--- config.mk ---
export PLATFORM = asap7
export DESIGN_NAME = multiplier_datapath_taint_track_word
export DESIGN_NICKNAME = d
export VERILOG_FILES = /design/src/rtl/multiplier_taint_pkg.sv /design/src/rtl/taint_word_reg.sv /design/src/rtl/multiplier_datapath_taint_track_word.sv
export SDC_FILE = /design/constraint.sdc
export NUM_CORES = 1
export LEC_CHECK = 0
export BUFFER_PORTS_ARGS = -buffer_cell BUFx2_ASAP7_75t_R
export CORE_MARGIN = 1.5
export CORE_UTILIZATION = 55
export CORNER = BC
export CTS_BUF_LIST = BUFx8_ASAP7_75t_R
export DETAILED_ROUTE_END_ITERATION = 6
export PLACE_DENSITY_LB_ADDON = 0.25
export SLEW_MARGIN = 0
export SYNTH_ARGS = -nofsm -noshare
export SYNTH_HDL_FRONTEND = slang
export SYNTH_SLANG_ARGS = --single-unit
--- constraint.sdc ---
# times in ps, capacitances in fF
create_clock -name clk -period 335 [get_ports clk]
set_clock_uncertainty 5 [all_clocks]
set_input_delay 16.75 -clock clk [delete_from_list [all_inputs] [get_ports clk]]
set_output_delay 16.75 -clock clk [all_outputs]
set_load 2 [all_outputs]
--- src/rtl/multiplier_taint_pkg.sv ---
// Shared definitions for the shift-add multiplier and its taint-tracking datapath.
// The control block imports this package too, so the encodings here are the
// contract between the two blocks.
package multiplier_taint_pkg;

    // Default operand width; the product is twice this wide.
    localparam int unsigned DEFAULT_WIDTH = 4;

    // Result-register operation selected for one cycle.
    typedef enum logic [1:0] {
        ResHold  = 2'd0,
        ResClear = 2'd1,
        ResLoad  = 2'd2,
        ResShift = 2'd3
    } res_op_e;

    // Priority resolve of the result strobes: clear > load (add) > shift.
    function automatic res_op_e res_op_sel(input logic clr, input logic ld, input logic shr);
        res_op_e op;
        if (clr) begin
            op = ResClear;
        end else if (ld) begin
            op = ResLoad;
        end else if (shr) begin
            op = ResShift;
        end else begin
            op = ResHold;
        end
        return op;
    endfunction

    // True when two or more result strobes are raised in the same cycle.
    function automatic logic res_conflict(input logic clr, input logic ld, input logic shr);
        return (clr & ld) | (clr & shr) | (ld & shr);
    endfunction

endpackage

--- src/rtl/taint_word_reg.sv ---
// Word register with a single taint bit. Loads value and merged taint on
// load; a tainted strobe that is not asserted leaves the value alone but still
// taints the register, since the decision not to load depended on it.
module taint_word_reg #(
    parameter int unsigned WIDTH = 4
) (
    input  logic             clk,
    input  logic             rst,
    input  logic             load,
    input  logic             load_t,
    input  logic [WIDTH-1:0] data,
    input  logic             data_t,
    output logic [WIDTH-1:0] value,
    output logic             value_t
);

    logic [WIDTH-1:0] value_q, value_d;
    logic             value_t_q, value_t_d;

    // Next-state: load, or merge taint when the strobe itself is tainted.
    always_comb begin
        value_d   = value_q;
        value_t_d = value_t_q;
        if (load) begin
            value_d   = data;
            value_t_d = data_t | load_t;
        end else if (load_t) begin
            // The operation would have used data_t; a tainted strobe always taints.
            value_t_d = value_t_q | data_t | 1'b1;
        end
    end

    // State update with synchronous active-high reset.
    always_ff @(posedge clk) begin
        if (rst) begin
            value_q   <= '0;
            value_t_q <= 1'b0;
        end else begin
            value_q   <= value_d;
            value_t_q <= value_t_d;
        end
    end

    assign value   = value_q;
    assign value_t = value_t_q;

endmodule

--- src/rtl/multiplier_datapath_taint_track_word.sv ---
// Datapath of the sequential shift-add multiplier with word-level taint.
// Executes the control block's strobes (load multiplicand/multiplier, clear,
// add, shift right) and returns the multiplier register for bit-serial
// decisions. Each register carries one conservative taint bit.
module multiplier_datapath_taint_track_word
    import multiplier_taint_pkg::*;
#(
    parameter int unsigned WIDTH = DEFAULT_WIDTH
) (
    input  logic               clk,
    input  logic               rst,
    input  logic [WIDTH-1:0]   multiplicand,
    input  logic               multiplicand_t,
    input  logic [WIDTH-1:0]   multiplier,
    input  logic               multiplier_t,
    input  logic               mdld,
    input  logic               mdld_t,
    input  logic               mrld,
    input  logic               mrld_t,
    input  logic               rsclear,
    input  logic               rsclear_t,
    input  logic               rsload,
    input  logic               rsload_t,
    input  logic               rsshr,
    input  logic               rsshr_t,
    output logic [WIDTH-1:0]   multiplierReg,
    output logic               multiplierReg_t,
    output logic [2*WIDTH-1:0] product,
    output logic               product_t,
    output logic               ctrl_conflict
);

    logic [WIDTH-1:0] md_q;
    logic             md_t_q;
    logic [WIDTH-1:0] mr_q;
    logic             mr_t_q;

    // Result register carries one extra carry bit above the product.
    logic [2*WIDTH:0] res_q, res_d;
    logic             res_t_q, res_t_d;
    logic             conflict_q, conflict_d;

    res_op_e          res_op;
    logic [WIDTH:0]   sum;
    logic             strobe_t_any;

    taint_word_reg #(
        .WIDTH (WIDTH)
    ) u_md_reg (
        .clk     (clk),
        .rst     (rst),
        .load    (mdld),
        .load_t  (mdld_t),
        .data    (multiplicand),
        .data_t  (multiplicand_t),
        .value   (md_q),
        .value_t (md_t_q)
    );

    taint_word_reg #(
        .WIDTH (WIDTH)
    ) u_mr_reg (
        .clk     (clk),
        .rst     (rst),
        .load    (mrld),
        .load_t  (mrld_t),
        .data    (multiplier),
        .data_t  (multiplier_t),
        .value   (mr_q),
        .value_t (mr_t_q)
    );

    // The add uses the current (old) multiplicand even if mdld fires this cycle.
    assign sum = {1'b0, res_q[2*WIDTH-1:WIDTH]} + {1'b0, md_q};

    // Any tainted result strobe taints the result, asserted or not, and
    // whether or not its operation won the priority resolve.
    assign strobe_t_any = rsclear_t | rsload_t | rsshr_t;

    // Result-register next state and taint merge.
    always_comb begin
        res_op     = res_op_sel(rsclear, rsload, rsshr);
        res_d      = res_q;
        res_t_d    = res_t_q | strobe_t_any;
        conflict_d = conflict_q | res_conflict(rsclear, rsload, rsshr);
        unique case (res_op)
            ResClear: begin
                res_d   = '0;
                // Only place (besides rst) where taint can drop.
                res_t_d = strobe_t_any;
            end
            ResLoad: begin
                res_d   = {sum, res_q[WIDTH-1:0]};
                res_t_d = res_t_q | md_t_q | strobe_t_any;
            end
            ResShift: begin
                res_d = {1'b0, res_q[2*WIDTH:1]};
            end
            ResHold: begin
                res_d = res_q;
            end
        endcase
    end

    // Result, result taint and sticky conflict flag.
    always_ff @(posedge clk) begin
        if (rst) begin
            res_q      <= '0;
            res_t_q    <= 1'b0;
            conflict_q <= 1'b0;
        end else begin
            res_q      <= res_d;
            res_t_q    <= res_t_d;
            conflict_q <= conflict_d;
        end
    end

    assign multiplierReg   = mr_q;
    assign multiplierReg_t = mr_t_q;
    assign product         = res_q[2*WIDTH-1:0];
    assign product_t       = res_t_q;
    assign ctrl_conflict   = conflict_q;

endmodule

After elaboration in Yosys (flattened, before gate mapping)
Cells that the tools add are included.
- flip-flop bits (word level): 21
- input bits: 22
- output and inout port bits: 15
- $add $sub $neg: 1
- equality and inequality tests: 3
- multiplexer cells: 9
- bitwise operators: 15
- reduce and logical (&&, ||, !) cells: 4
- operators with widths (kind ; count):
    9-bit case mux with 3 select lines ; 1
    1-bit OR ; 10
    2-bit 2-to-1 mux ; 3
    4-bit by 4-bit adder with 5-bit output ; 1
    2-bit equality test, second input constant ; 2
    1-bit 2-to-1 mux ; 4
    2-bit nonzero test ; 2
    1-bit bitwise AND ; 3
    2-bit by 1-bit equality test with 1-bit output, second input constant ; 1
    2-bit logical NOT ; 1
    1-bit NOT ; 2
    1-bit case mux with 2 select lines ; 1
    2-bit AND reduction ; 1

Logic depth before layout (Yosys ltp)
Gate-level depths: netlist of run 1.
- depth after elaboration: 6
- gate-level depth with buffers: 7
- depth with buffers taken out: 7

Modules after synthesis
A second synthesis of run 1 with hierarchy kept.
- cells, all modules: 138
- area, all modules: 16.957 sq um
- modules (own cells, without submodules) (module ; times used ; cells each ; area each (sq um) ; seq. area each (sq um)):
    multiplier_datapath_taint_track_word ; 1 ; 84 ; 10.104 ; 3.208
    taint_word_reg ; 2 ; 27 ; 3.426 ; 1.458

Worst setup path before layout of run 1
No wires, ideal clock.
- path kind: register -> register
- from: register u_md_reg.value_q[0] (netlist: u_md_reg.value[0])
- to: register res_q[6]
- setup time: 15.4 ps
- data arrival time: 169.4 ps
- path slack: 145.2 ps
- cell stages (with the launch flop): 8
- path buffers: 0
- period minus slack after synthesis: 189.8 ps
- cells stage by stage: DFFHQNx1 > NOR2x1 > INVx1 > FAx1 > XNOR2x1 > XNOR2x1 > AO21x1 > AND4x2
- word-level cells in the longest chain between the ends: 2
- ends and longest elaborated chain (item ; line ; source):
    start: declaration ; taint_word_reg.sv:17 ; logic [WIDTH-1:0] value_q, value_d;
    start signal: assignment ; taint_word_reg.sv:39 ; value_q <= value_d;
    4-bit by 4-bit adder with 5-bit output ; multiplier_datapath_taint_track_word.sv:74 ; assign sum = {1'b0, res_q[2*WIDTH-1:WIDTH]} + {1'b0, md_q};
    9-bit case mux with 3 select lines ; multiplier_datapath_taint_track_word.sv:86 ; unique case (res_op)
    end signal: assignment ; multiplier_datapath_taint_track_word.sv:112 ; res_q <= res_d;
    end: declaration ; multiplier_datapath_taint_track_word.sv:39 ; logic [2*WIDTH:0] res_q, res_d;
Every way passes these cells.
A chain may end at the register's enable or synchronous reset.

Worst setup path in the final report of run 1
Ends and elaborated chain as after synthesis.

==> results of run 1 <==
==> critical path, delay by kind of cell, from the launching register on <==
family          cells  cell delay, ps
xor+xnor            2              39
buf+inv             1              14
simple gates        2              41
fa+ha+maj           1              24
compound gates      1              16
flops               1              46
==> state kept, by name (all words and copies together) (netlist names) <==
| name | flops |
|---|---|
| u_mr_reg.value | 4 |
| ctrl_conflict | 1 |
| u_md_reg.value | 4 |
| u_md_reg.value_t | 1 |
| res_q | 9 |
| u_mr_reg.value_t | 1 |
| product_t | 1 |
==> cell usage after synthesis (2+ instances only) <==
cell type and instances:
OA211x2 15, AND2x2 2, MAJx2 3, OA21x2 6, INVx1 24, NOR2x1 6, FAx1 2, DFFHQNx1 21
BUFx2 11, AO21x1 5, XNOR2x1 2, NAND2x1 11, OR3x1 7
==> per-layer routing <==
metal  track usage [%]  up-vias  routed length [µm]
M2               9.721      571                  95
M7                   0        -                   0
M4               2.240       27                  24
M5               3.629        0                  33
M1                   -      447                   -
M3               10.57       73                 135
M6                   0        0                   0
==> area by class of cell <==
cell class / count / area share (%)
multi-input combinational: 64 / 36.42
sequential: 21 / 32.68
timing repair buffer: 42 / 16.34
clock buffer: 3 / 2.802
inverter: 25 / 5.914
clock inverter: 1 / 0.2335
tap: 36 / 5.603
==> cell usage in the layout, fill, tap and decap left out <==
cell type / n
DFFHQNx1: 21
XNOR2x1: 2
INVx1: 25
NAND2x1: 11
OR3x1: 7
AND4x2: 1
BUFx2: 42
FAx1: 2
MAJx2: 3
OA211x2: 15
AO22x1: 1
OA21x2: 6
AND2x2: 2
INVx2: 1
AND3x1: 1
AO21x1: 5
NOR2x1: 6
AOI21x1: 1
BUFx8: 3
AOI22x1: 1
==> power breakdown <==
part | internal [mW] | switching, mW | total (mW) | leakage, nW
Combinational | 0.0222 | 0.0188 | 0.0409 | 7.27
Clock | 0.0414 | 0.0304 | 0.0718 | 0.473
Sequential | 0.100 | 0.00462 | 0.105 | 3.38
==> worst max path at each step <==
stage | from | endpoint | slack (ps) | depth (start not counted)
after floorplan | u_md_reg.value[0]$_SDFFE_PP0P_ | res_q[6]$_SDFFE_PP0N_ | 145 | 7
after global placement | u_md_reg.value[0]$_SDFFE_PP0P_ | res_q[6]$_SDFFE_PP0N_ | 143 | 7
after detailed placement | u_md_reg.value[0]$_SDFFE_PP0P_ | res_q[6]$_SDFFE_PP0N_ | 137 | 7
after CTS | u_md_reg.value[0]$_SDFFE_PP0P_ | res_q[6]$_SDFFE_PP0N_ | 142 | 7
after global routing | u_md_reg.value[0]$_SDFFE_PP0P_ | res_q[6]$_SDFFE_PP0N_ | 138 | 7
final | u_md_reg.value[0]$_SDFFE_PP0P_ | res_q[6]$_SDFFE_PP0N_ | 142 | 7
==> kinds of logic (layout without fill, tap and decap cells) <==
logic type / count (synthesis) / count (layout) / synth area share [%]
compound gates: 29 / 29 / 21.16
xor+xnor: 2 / 2 / 2.319
simple gates: 28 / 28 / 16.43
fa+ha+maj: 5 / 5 / 5.314
flops: 21 / 21 / 40.58
buf+inv: 38 / 71 / 14.20
==> timing repair <==
action	4_1_cts	5_1_grt
hold buffers	6	0
endpoints found under the hold margin	6	0
endpoints found under the setup margin	0	0
==> flow_metrics.env, run 1 <==
export IMPL_syn_area_per_cell_um2=0.1227
export IMPL_syn_to_final_growth_pct=24.16
export IMPL_netlist_area_um2=15.09
export IMPL_tightestPinTransition_ps=56.95
export IMPL_tns_ps=0
export IMPL_fillers=142
export IMPL_placed_area_um2=17.73
export IMPL_finalHoldViolations=0
export IMPL_power_density_nw_per_um2=11620
export IMPL_r2r_start="u_md_reg.value[0]$_SDFFE_PP0P_"
export IMPL_grt_pass1_wl_um=463
export IMPL_holdPathEnd="res_q[6]$_SDFFE_PP0N_"
export IMPL_critical_path_max_fanout=3
export IMPL_vias_per_cell=5.823
export IMPL_setup_viol=0
export IMPL_power_uw=217.7
export IMPL_drt_pass1_iterations=2
export IMPL_reg2reg_slack_ps=142
export IMPL_cts_tree="built"
export IMPL_yosys_register_bits=21
export IMPL_slew_headroom_pct=82.20
export IMPL_yosysTopAreaCell="DFFHQNx1"
export IMPL_diodes=0
export IMPL_hp_class="primary input to flip-flop"
export IMPL_grt_overflow=0
export IMPL_multiInputGateArea_um2=6.823
export IMPL_post_synth_num_cell_types=21
export IMPL_cts_setup_buffers=0
export IMPL_r2r_end="res_q[6]$_SDFFE_PP0N_"
export IMPL_synth_main_ff_cell="DFFHQNx1"
export IMPL_worst_setup_path_start_kind="flip-flop"
export IMPL_gp_congestion=0.4798
export IMPL_final_nets=181
export IMPL_reg2reg_depth=7
export IMPL_hold_slack_ps=4.450
export IMPL_drt_iter0_drc=27
export IMPL_core_um2=25.19
export IMPL_cts_sinks=21
export IMPL_slew_violations=0
export IMPL_rsz0062_at_grt="false"
export IMPL_numCtsBuffers=3
export IMPL_min_path_cells=3
export IMPL_cpMostUsedCell="XNOR2x1"
export IMPL_fin_ws_ps=141.7
export IMPL_clkTransAtPathRegs_ps=12
export IMPL_synthArstFlopShare_pct=0
export IMPL_die_area_um2=67.86
export IMPL_fin_crit_sh_pct=57.69
export IMPL_path_class="flip-flop to flip-flop"
export IMPL_start_util_pct=59.90
export IMPL_yosysSeqAreaShare_pct=40.58
export IMPL_fin_util_pct=74.36
export IMPL_layout_cells_non_filler=192
export IMPL_period_needed_ps=193.3
export IMPL_worstPathArrival_ps=215
export IMPL_dpl_cell_count=182
export IMPL_slowest_delay_ps=46
export IMPL_crit_chain="NOR2x1 -> INVx1 -> FAx1 -> XNOR2x1 -> XNOR2x1 -> AO21x1 -> AND4x2"
export IMPL_htreeDepth=1
export IMPL_vias=1118
export IMPL_min_from="rsclear"
export IMPL_syn_inst=123
export IMPL_insertion_delay_ps=34
export IMPL_layout_drive_gt1_share_pct=46.79
export IMPL_root_buffer="BUFx8"
export IMPL_cts_resized=0
export IMPL_grtUsageTotal_pct=5.329
export IMPL_max_cap_violations=0
export IMPL_register_area_um2=6.124
export IMPL_critPathRequiredTime_ps=357
export IMPL_grt_pass1_vias=1137
export IMPL_drt_total_wl_um=289
export IMPL_place_ws_ps=136.9
export IMPL_dp_hpwl_um=237.3
export IMPL_ios=37
export IMPL_numPortBuffers=36
export IMPL_max_freq_ghz=5.174
export IMPL_synthTopCellsByArea="DFFHQNx1 (41%), OA211x2 (12%), INVx1 (7.0%)"
export IMPL_end_kind="flip-flop"
export IMPL_wl_per_cell_um=1.505
export IMPL_status="finished clean"
export IMPL_drcViolationCount=0
export IMPL_antenna_left=0
export IMPL_final_area_um2=18.74
export IMPL_p_leak_nw=11.12
export IMPL_die_w_um=8.238
export IMPL_die_h_um=8.238
export IMPL_yosysTopAreaCellShare_pct=40.58
export IMPL_clock_path_buffers=2
export IMPL_grt_max_degree=14
export IMPL_rows=18
export IMPL_ir_drop_uv=5111
export IMPL_synth_nets=147
export IMPL_ys_warn_count=1
export IMPL_slowest_stage="DFFHQNx1"
No activity file was read; power rests on OpenSTA's default activity.
==> inputs of run 2 (changes only) <==
Settings changed: CORE_UTILIZATION 55 to 48.
Clock period 335 ps to 160 ps, I/O delays scaled along.
==> flow_metrics.env, run 2 (synthesis results as in run 1) <==
export IMPL_status="finished with violations"
export IMPL_violations="negative setup slack"
export IMPL_numCtsBuffers=3
export IMPL_dp_hpwl_um=228.4
export IMPL_grt_pass1_vias=1097
export IMPL_root_buffer="BUFx8"
export IMPL_reg2reg_slack_ps=-16
export IMPL_grt_pass1_wl_um=475
export IMPL_most_common_layout_cells="BUFx2 (49), INVx1 (24), DFFHQNx1 (21)"
export IMPL_largest_reg_flops=9
export IMPL_clkTransAtPathRegs_ps=12
export IMPL_grt_max_degree=14
export IMPL_cts_sinks=21
export IMPL_tightestPinTransition_ps=55.63
export IMPL_fin_crit_sh_pct=110.0
export IMPL_largest_register="res_q"
export IMPL_use_m4_pct=3.191
export IMPL_place_ws_ps=-19.79
export IMPL_cts_tree="built"
export IMPL_worst_setup_path_start_kind="flip-flop"
export IMPL_final_nets=199
export IMPL_slew_violations=0
export IMPL_rsz0062_at_grt="true"
export IMPL_max_freq_ghz=5.682
export IMPL_p_leak_nw=12.56
export IMPL_max_cap_violations=0
export IMPL_rows=20
export IMPL_drcViolationCount=0
export IMPL_drt_iter0_drc=20
export IMPL_die_area_um2=74.06
export IMPL_insertion_delay_ps=34
export IMPL_grtUsagem3_pct=8.980
export IMPL_die_h_um=8.606
export IMPL_drt_pass1_iterations=2
export IMPL_clock_path_buffers=2
export IMPL_core_um2=30.03
export IMPL_grt_overflow=0
export IMPL_fin_ws_ps=-15.98
export IMPL_hold_slack_ps=0.2426
export IMPL_gp_congestion=0.4968
export IMPL_path_class="flip-flop to flip-flop"
export IMPL_critical_path_max_fanout=2
export IMPL_start_util_pct=50.24
export IMPL_grtUsageTotal_pct=4.865
export IMPL_finalHoldViolations=0
export IMPL_use_m2_pct=9.195
export IMPL_diodes=0
export IMPL_grt_busiest_layer="M2"
export IMPL_layout_drive_gt1_share_pct=52.87
export IMPL_end_kind="flip-flop"
export IMPL_wl_per_cell_um=1.402
export IMPL_hp_class="primary input to flip-flop"
export IMPL_ir_drop_uv=13120
export IMPL_vias_per_cell=5.500
export IMPL_setup_viol=3
export IMPL_period_needed_ps=176.0
export IMPL_fin_util_pct=67.72
export IMPL_vias=1177
export IMPL_worstPathArrival_ps=198
export IMPL_power_density_nw_per_um2=23000
export IMPL_antenna_left=0
export IMPL_numPortBuffers=36
export IMPL_syn_to_final_growth_pct=34.79
export IMPL_critPathRequiredTime_ps=182
export IMPL_ios=37
export IMPL_slew_headroom_pct=82.62
export IMPL_final_common_cell="BUFx2"
export IMPL_drt_total_wl_um=300
export IMPL_htreeDepth=1
export IMPL_die_w_um=8.606
-- run 2: through the flow --
step	TNS (ps)	instance area (µm²)	instances	total power, mW
3_5_place_dp	-42.01	18.47	193	0.3132
4_1_cts	-28.69	20.16	212	0.4683
3_3_place_gp	-35.05	18.47	193	0.3123
2_1_floorplan	-62.25	15.10	123	0.2880
6_report	-29.03	20.34	214	0.4678
5_1_grt	-43.93	20.34	214	0.4789
-- run 2: worst max-delay path, cell delays in order, from the launching register on --
cell	delay [ps]
DFFHQNx1	40
NOR2x1	14
INVx2	10
FAx1	22
XNOR2x1	22
XNOR2x1	18
AO21x1	14
AND4x2	24
-- run 2: power breakdown --
group	leakage, nW	switching, mW	total (mW)	internal (mW)
Combinational	8.71	0.0433	0.0993	0.0560
Sequential	3.38	0.00797	0.218	0.210
Clock	0.473	0.0638	0.150	0.0866
-- run 2: metal layers --
layer	part of all wire (%)	wire length, µm
M2	37	110
M6	0	0
M3	45	135
M4	12	35
M7	0	0
M5	5.7	17
-- run 2: final cells by class --
cell class	instances	area [µm²]
fillers	169	9.696
clock buffers	3	0.5249
well taps	40	1.166
clock inverters	1	0.04374
repair buffers	60	4.534
multi-input cells	64	6.823
inverters	25	1.123
flip-flops and latches	21	6.124
-- run 2: repair_timing --
| item | CTS | global route |
|---|---|---|
| gates resized for setup | 0 | 0 |
| pin swaps | 5 | 0 |
| endpoints found under the setup margin | 3 | 3 |
| endpoints found under the hold margin | 8 | 0 |
| setup buffers | 2 | 2 |
| hold buffers | 13 | 0 |
-- run 2: final timing paths --
check                                              start                             end  cells after the start
worst min-delay path                     multiplicand[1]  u_md_reg.value[1]$_SDFFE_PP0P_                      3
worst max register to register     res_q[4]$_SDFFE_PP0N_           res_q[6]$_SDFFE_PP0N_                      7
worst max-delay path               res_q[4]$_SDFFE_PP0N_           res_q[6]$_SDFFE_PP0N_                      7
worst min register to register  ctrl_conflict$_SDFF_PP0_        ctrl_conflict$_SDFF_PP0_                      2
==> inputs of run 3 (changes only) <==
Settings changed: SETUP_SLACK_MARGIN from default to 40.0.
==> flow_metrics.env, run 3 (synthesis results as in run 1) <==
export IMPL_drt_total_wl_um=299
export IMPL_crit_chain="NOR2x1 -> INVx2 -> FAx1 -> XNOR2x1 -> XNOR2x1 -> AO21x1 -> AND4x2"
export IMPL_ir_drop_uv=13690
export IMPL_finalHoldViolations=0
export IMPL_wl_per_cell_um=1.410
export IMPL_insertion_delay_ps=35
export IMPL_largest_reg_flops=9
export IMPL_dp_hpwl_um=234.9
export IMPL_slowest_stage="DFFHQNx1"
export IMPL_drcViolationCount=0
export IMPL_grt_busiest_layer="M2"
export IMPL_final_common_cell="BUFx2"
export IMPL_layout_drive_gt1_share_pct=54.65
export IMPL_reg2reg_slack_ps=-14
export IMPL_drt_pass1_iterations=3
export IMPL_p_leak_nw=12.92
export IMPL_antenna_left=0
export IMPL_reg2reg_depth=7
export IMPL_core_um2=30.03
export IMPL_drt_iter0_drc=30
export IMPL_start_util_pct=50.24
export IMPL_violations="negative setup slack"
export IMPL_hp_class="primary input to flip-flop"
export IMPL_r2r_end="res_q[6]$_SDFFE_PP0N_"
export IMPL_worst_setup_path_start_kind="flip-flop"
export IMPL_grtUsageTotal_pct=5.183
export IMPL_use_m2_pct=10.28
export IMPL_end_kind="flip-flop"
export IMPL_diodes=0
export IMPL_min_from="mrld"
export IMPL_cts_sinks=21
export IMPL_cp_top_family="flip-flops"
export IMPL_die_area_um2=74.06
export IMPL_cts_tree="built"
export IMPL_htreeDepth=1
export IMPL_layout_cells_non_filler=212
export IMPL_tightestPinTransition_ps=55.57
export IMPL_slowest_delay_ps=40
export IMPL_die_w_um=8.606
export IMPL_largest_register="res_q"
export IMPL_vias_per_cell=5.410
export IMPL_fin_crit_sh_pct=109.0
export IMPL_syn_to_final_growth_pct=35.27
export IMPL_worst_path_buf_inv=1
export IMPL_power_density_nw_per_um2=22960
export IMPL_final_nets=197
export IMPL_grt_pass1_wl_um=516
export IMPL_rows=20
export IMPL_grt_overflow=0
export IMPL_max_freq_ghz=5.734
export IMPL_fin_util_pct=67.96
export IMPL_rsz0062_at_grt="true"
export IMPL_cpMostUsedCell="XNOR2x1"
export IMPL_gp_congestion=0.5080
export IMPL_critical_path_max_fanout=2
export IMPL_status="finished with violations"
export IMPL_max_cap_violations=0
export IMPL_holdPathEnd="u_mr_reg.value[1]$_SDFFE_PP0P_"
export IMPL_use_m4_pct=3.299
export IMPL_ios=37
export IMPL_grtUsagem3_pct=10.08
export IMPL_period_needed_ps=174.4
export IMPL_clock_path_buffers=2
export IMPL_clkTransAtPathRegs_ps=13
export IMPL_dpl_cell_count=193
export IMPL_die_h_um=8.606
export IMPL_grt_pass1_vias=1226
export IMPL_critPathRequiredTime_ps=182
export IMPL_setup_viol=3
export IMPL_vias=1147
export IMPL_root_buffer="BUFx8"
export IMPL_r2r_start="u_md_reg.value[0]$_SDFFE_PP0P_"
export IMPL_fin_ws_ps=-14.41
export IMPL_slew_violations=0
export IMPL_most_common_layout_cells="BUFx2 (44), INVx1 (21), DFFHQNx1 (20)"
export IMPL_grt_max_degree=14
export IMPL_final_area_um2=20.41
export IMPL_numPortBuffers=36
export IMPL_placed_area_um2=18.47
export IMPL_path_class="flip-flop to flip-flop"
export IMPL_fillers=161
export IMPL_numCtsBuffers=3
export IMPL_slew_headroom_pct=82.63
export IMPL_min_path_cells=2
export IMPL_worstPathArrival_ps=196
==> run 3: area by class of cell <==
class,count,area [µm²],share of cell area [%]
clock buffers,3,0.5249,2.571
flip-flops and latches,21,6.138,30.07
inverters,25,1.166,5.714
clock inverters,1,0.04374,0.2143
repair buffers,58,4.549,22.29
multi-input cells,64,6.823,33.43
well taps,40,1.166,5.714
==> run 3: what timing repair did <==
item | in CTS | in global routing
pin swaps | 8 | 1
setup buffers | 3 | 1
setup endpoints to repair | 7 | 9
gates resized for setup | 5 | 4
gates cloned | 0 | 0
hold buffers | 11 | 0
hold endpoints to repair | 8 | 0
==> run 3: per-layer routing <==
metal,up-vias,wire length (µm)
M1,480,-
M2,583,110
M3,64,139
M4,20,35
M5,0,13
M6,0,0
M7,-,0
==> run 3: worst reg2reg max path: cells and delay by family, from the launching register on <==
family                   cells  stage delay (ps)
flip-flops                   1               40
AND/OR/NAND/NOR              2               38
adder cells (fa/ha/maj)      1               22
XOR/XNOR                     2               39
buffers and inverters        1               10
AO/OA/AOI/OAI                1               14
==> run 3: worst max path at each step <==
stage / from / endpoint / slack (ps) / cells after the start
after global placement: res_q[4]$_SDFFE_PP0N_ / res_q[6]$_SDFFE_PP0N_ / -16 / 7
after detailed placement: u_md_reg.value[0]$_SDFFE_PP0P_ / res_q[6]$_SDFFE_PP0N_ / -20 / 7
final: u_md_reg.value[0]$_SDFFE_PP0P_ / res_q[6]$_SDFFE_PP0N_ / -14 / 7
after floorplan: u_md_reg.value[0]$_SDFFE_PP0P_ / res_q[6]$_SDFFE_PP0N_ / -26 / 7
after global routing: res_q[4]$_SDFFE_PP0N_ / res_q[6]$_SDFFE_PP0N_ / -21 / 7
after CTS: u_md_reg.value[0]$_SDFFE_PP0P_ / res_q[6]$_SDFFE_PP0N_ / -14 / 7
==> run 3: where the power goes <==
group          switching, mW  total [mW]  leakage (nW)  internal (mW)
clock                 0.0638       0.150         0.473         0.0866
sequential           0.00810       0.218          3.42          0.210
combinational         0.0434       0.100          9.03         0.0566
==> run 3: through the flow <==
stage | setup TNS [ps] | hold slack, ps | total power, mW | setup WS (ps)
2_1_floorplan | -62.25 | 8.590 | 0.2880 | -25.99
3_3_place_gp | -35.12 | 20.24 | 0.3123 | -16.09
6_report | -31.44 | 0.4361 | 0.4687 | -14.41
4_1_cts | -30.21 | 0.1976 | 0.4687 | -14.34
3_5_place_dp | -43.15 | 20.41 | 0.3133 | -19.53
5_1_grt | -50.17 | 0.5998 | 0.4805 | -21.04
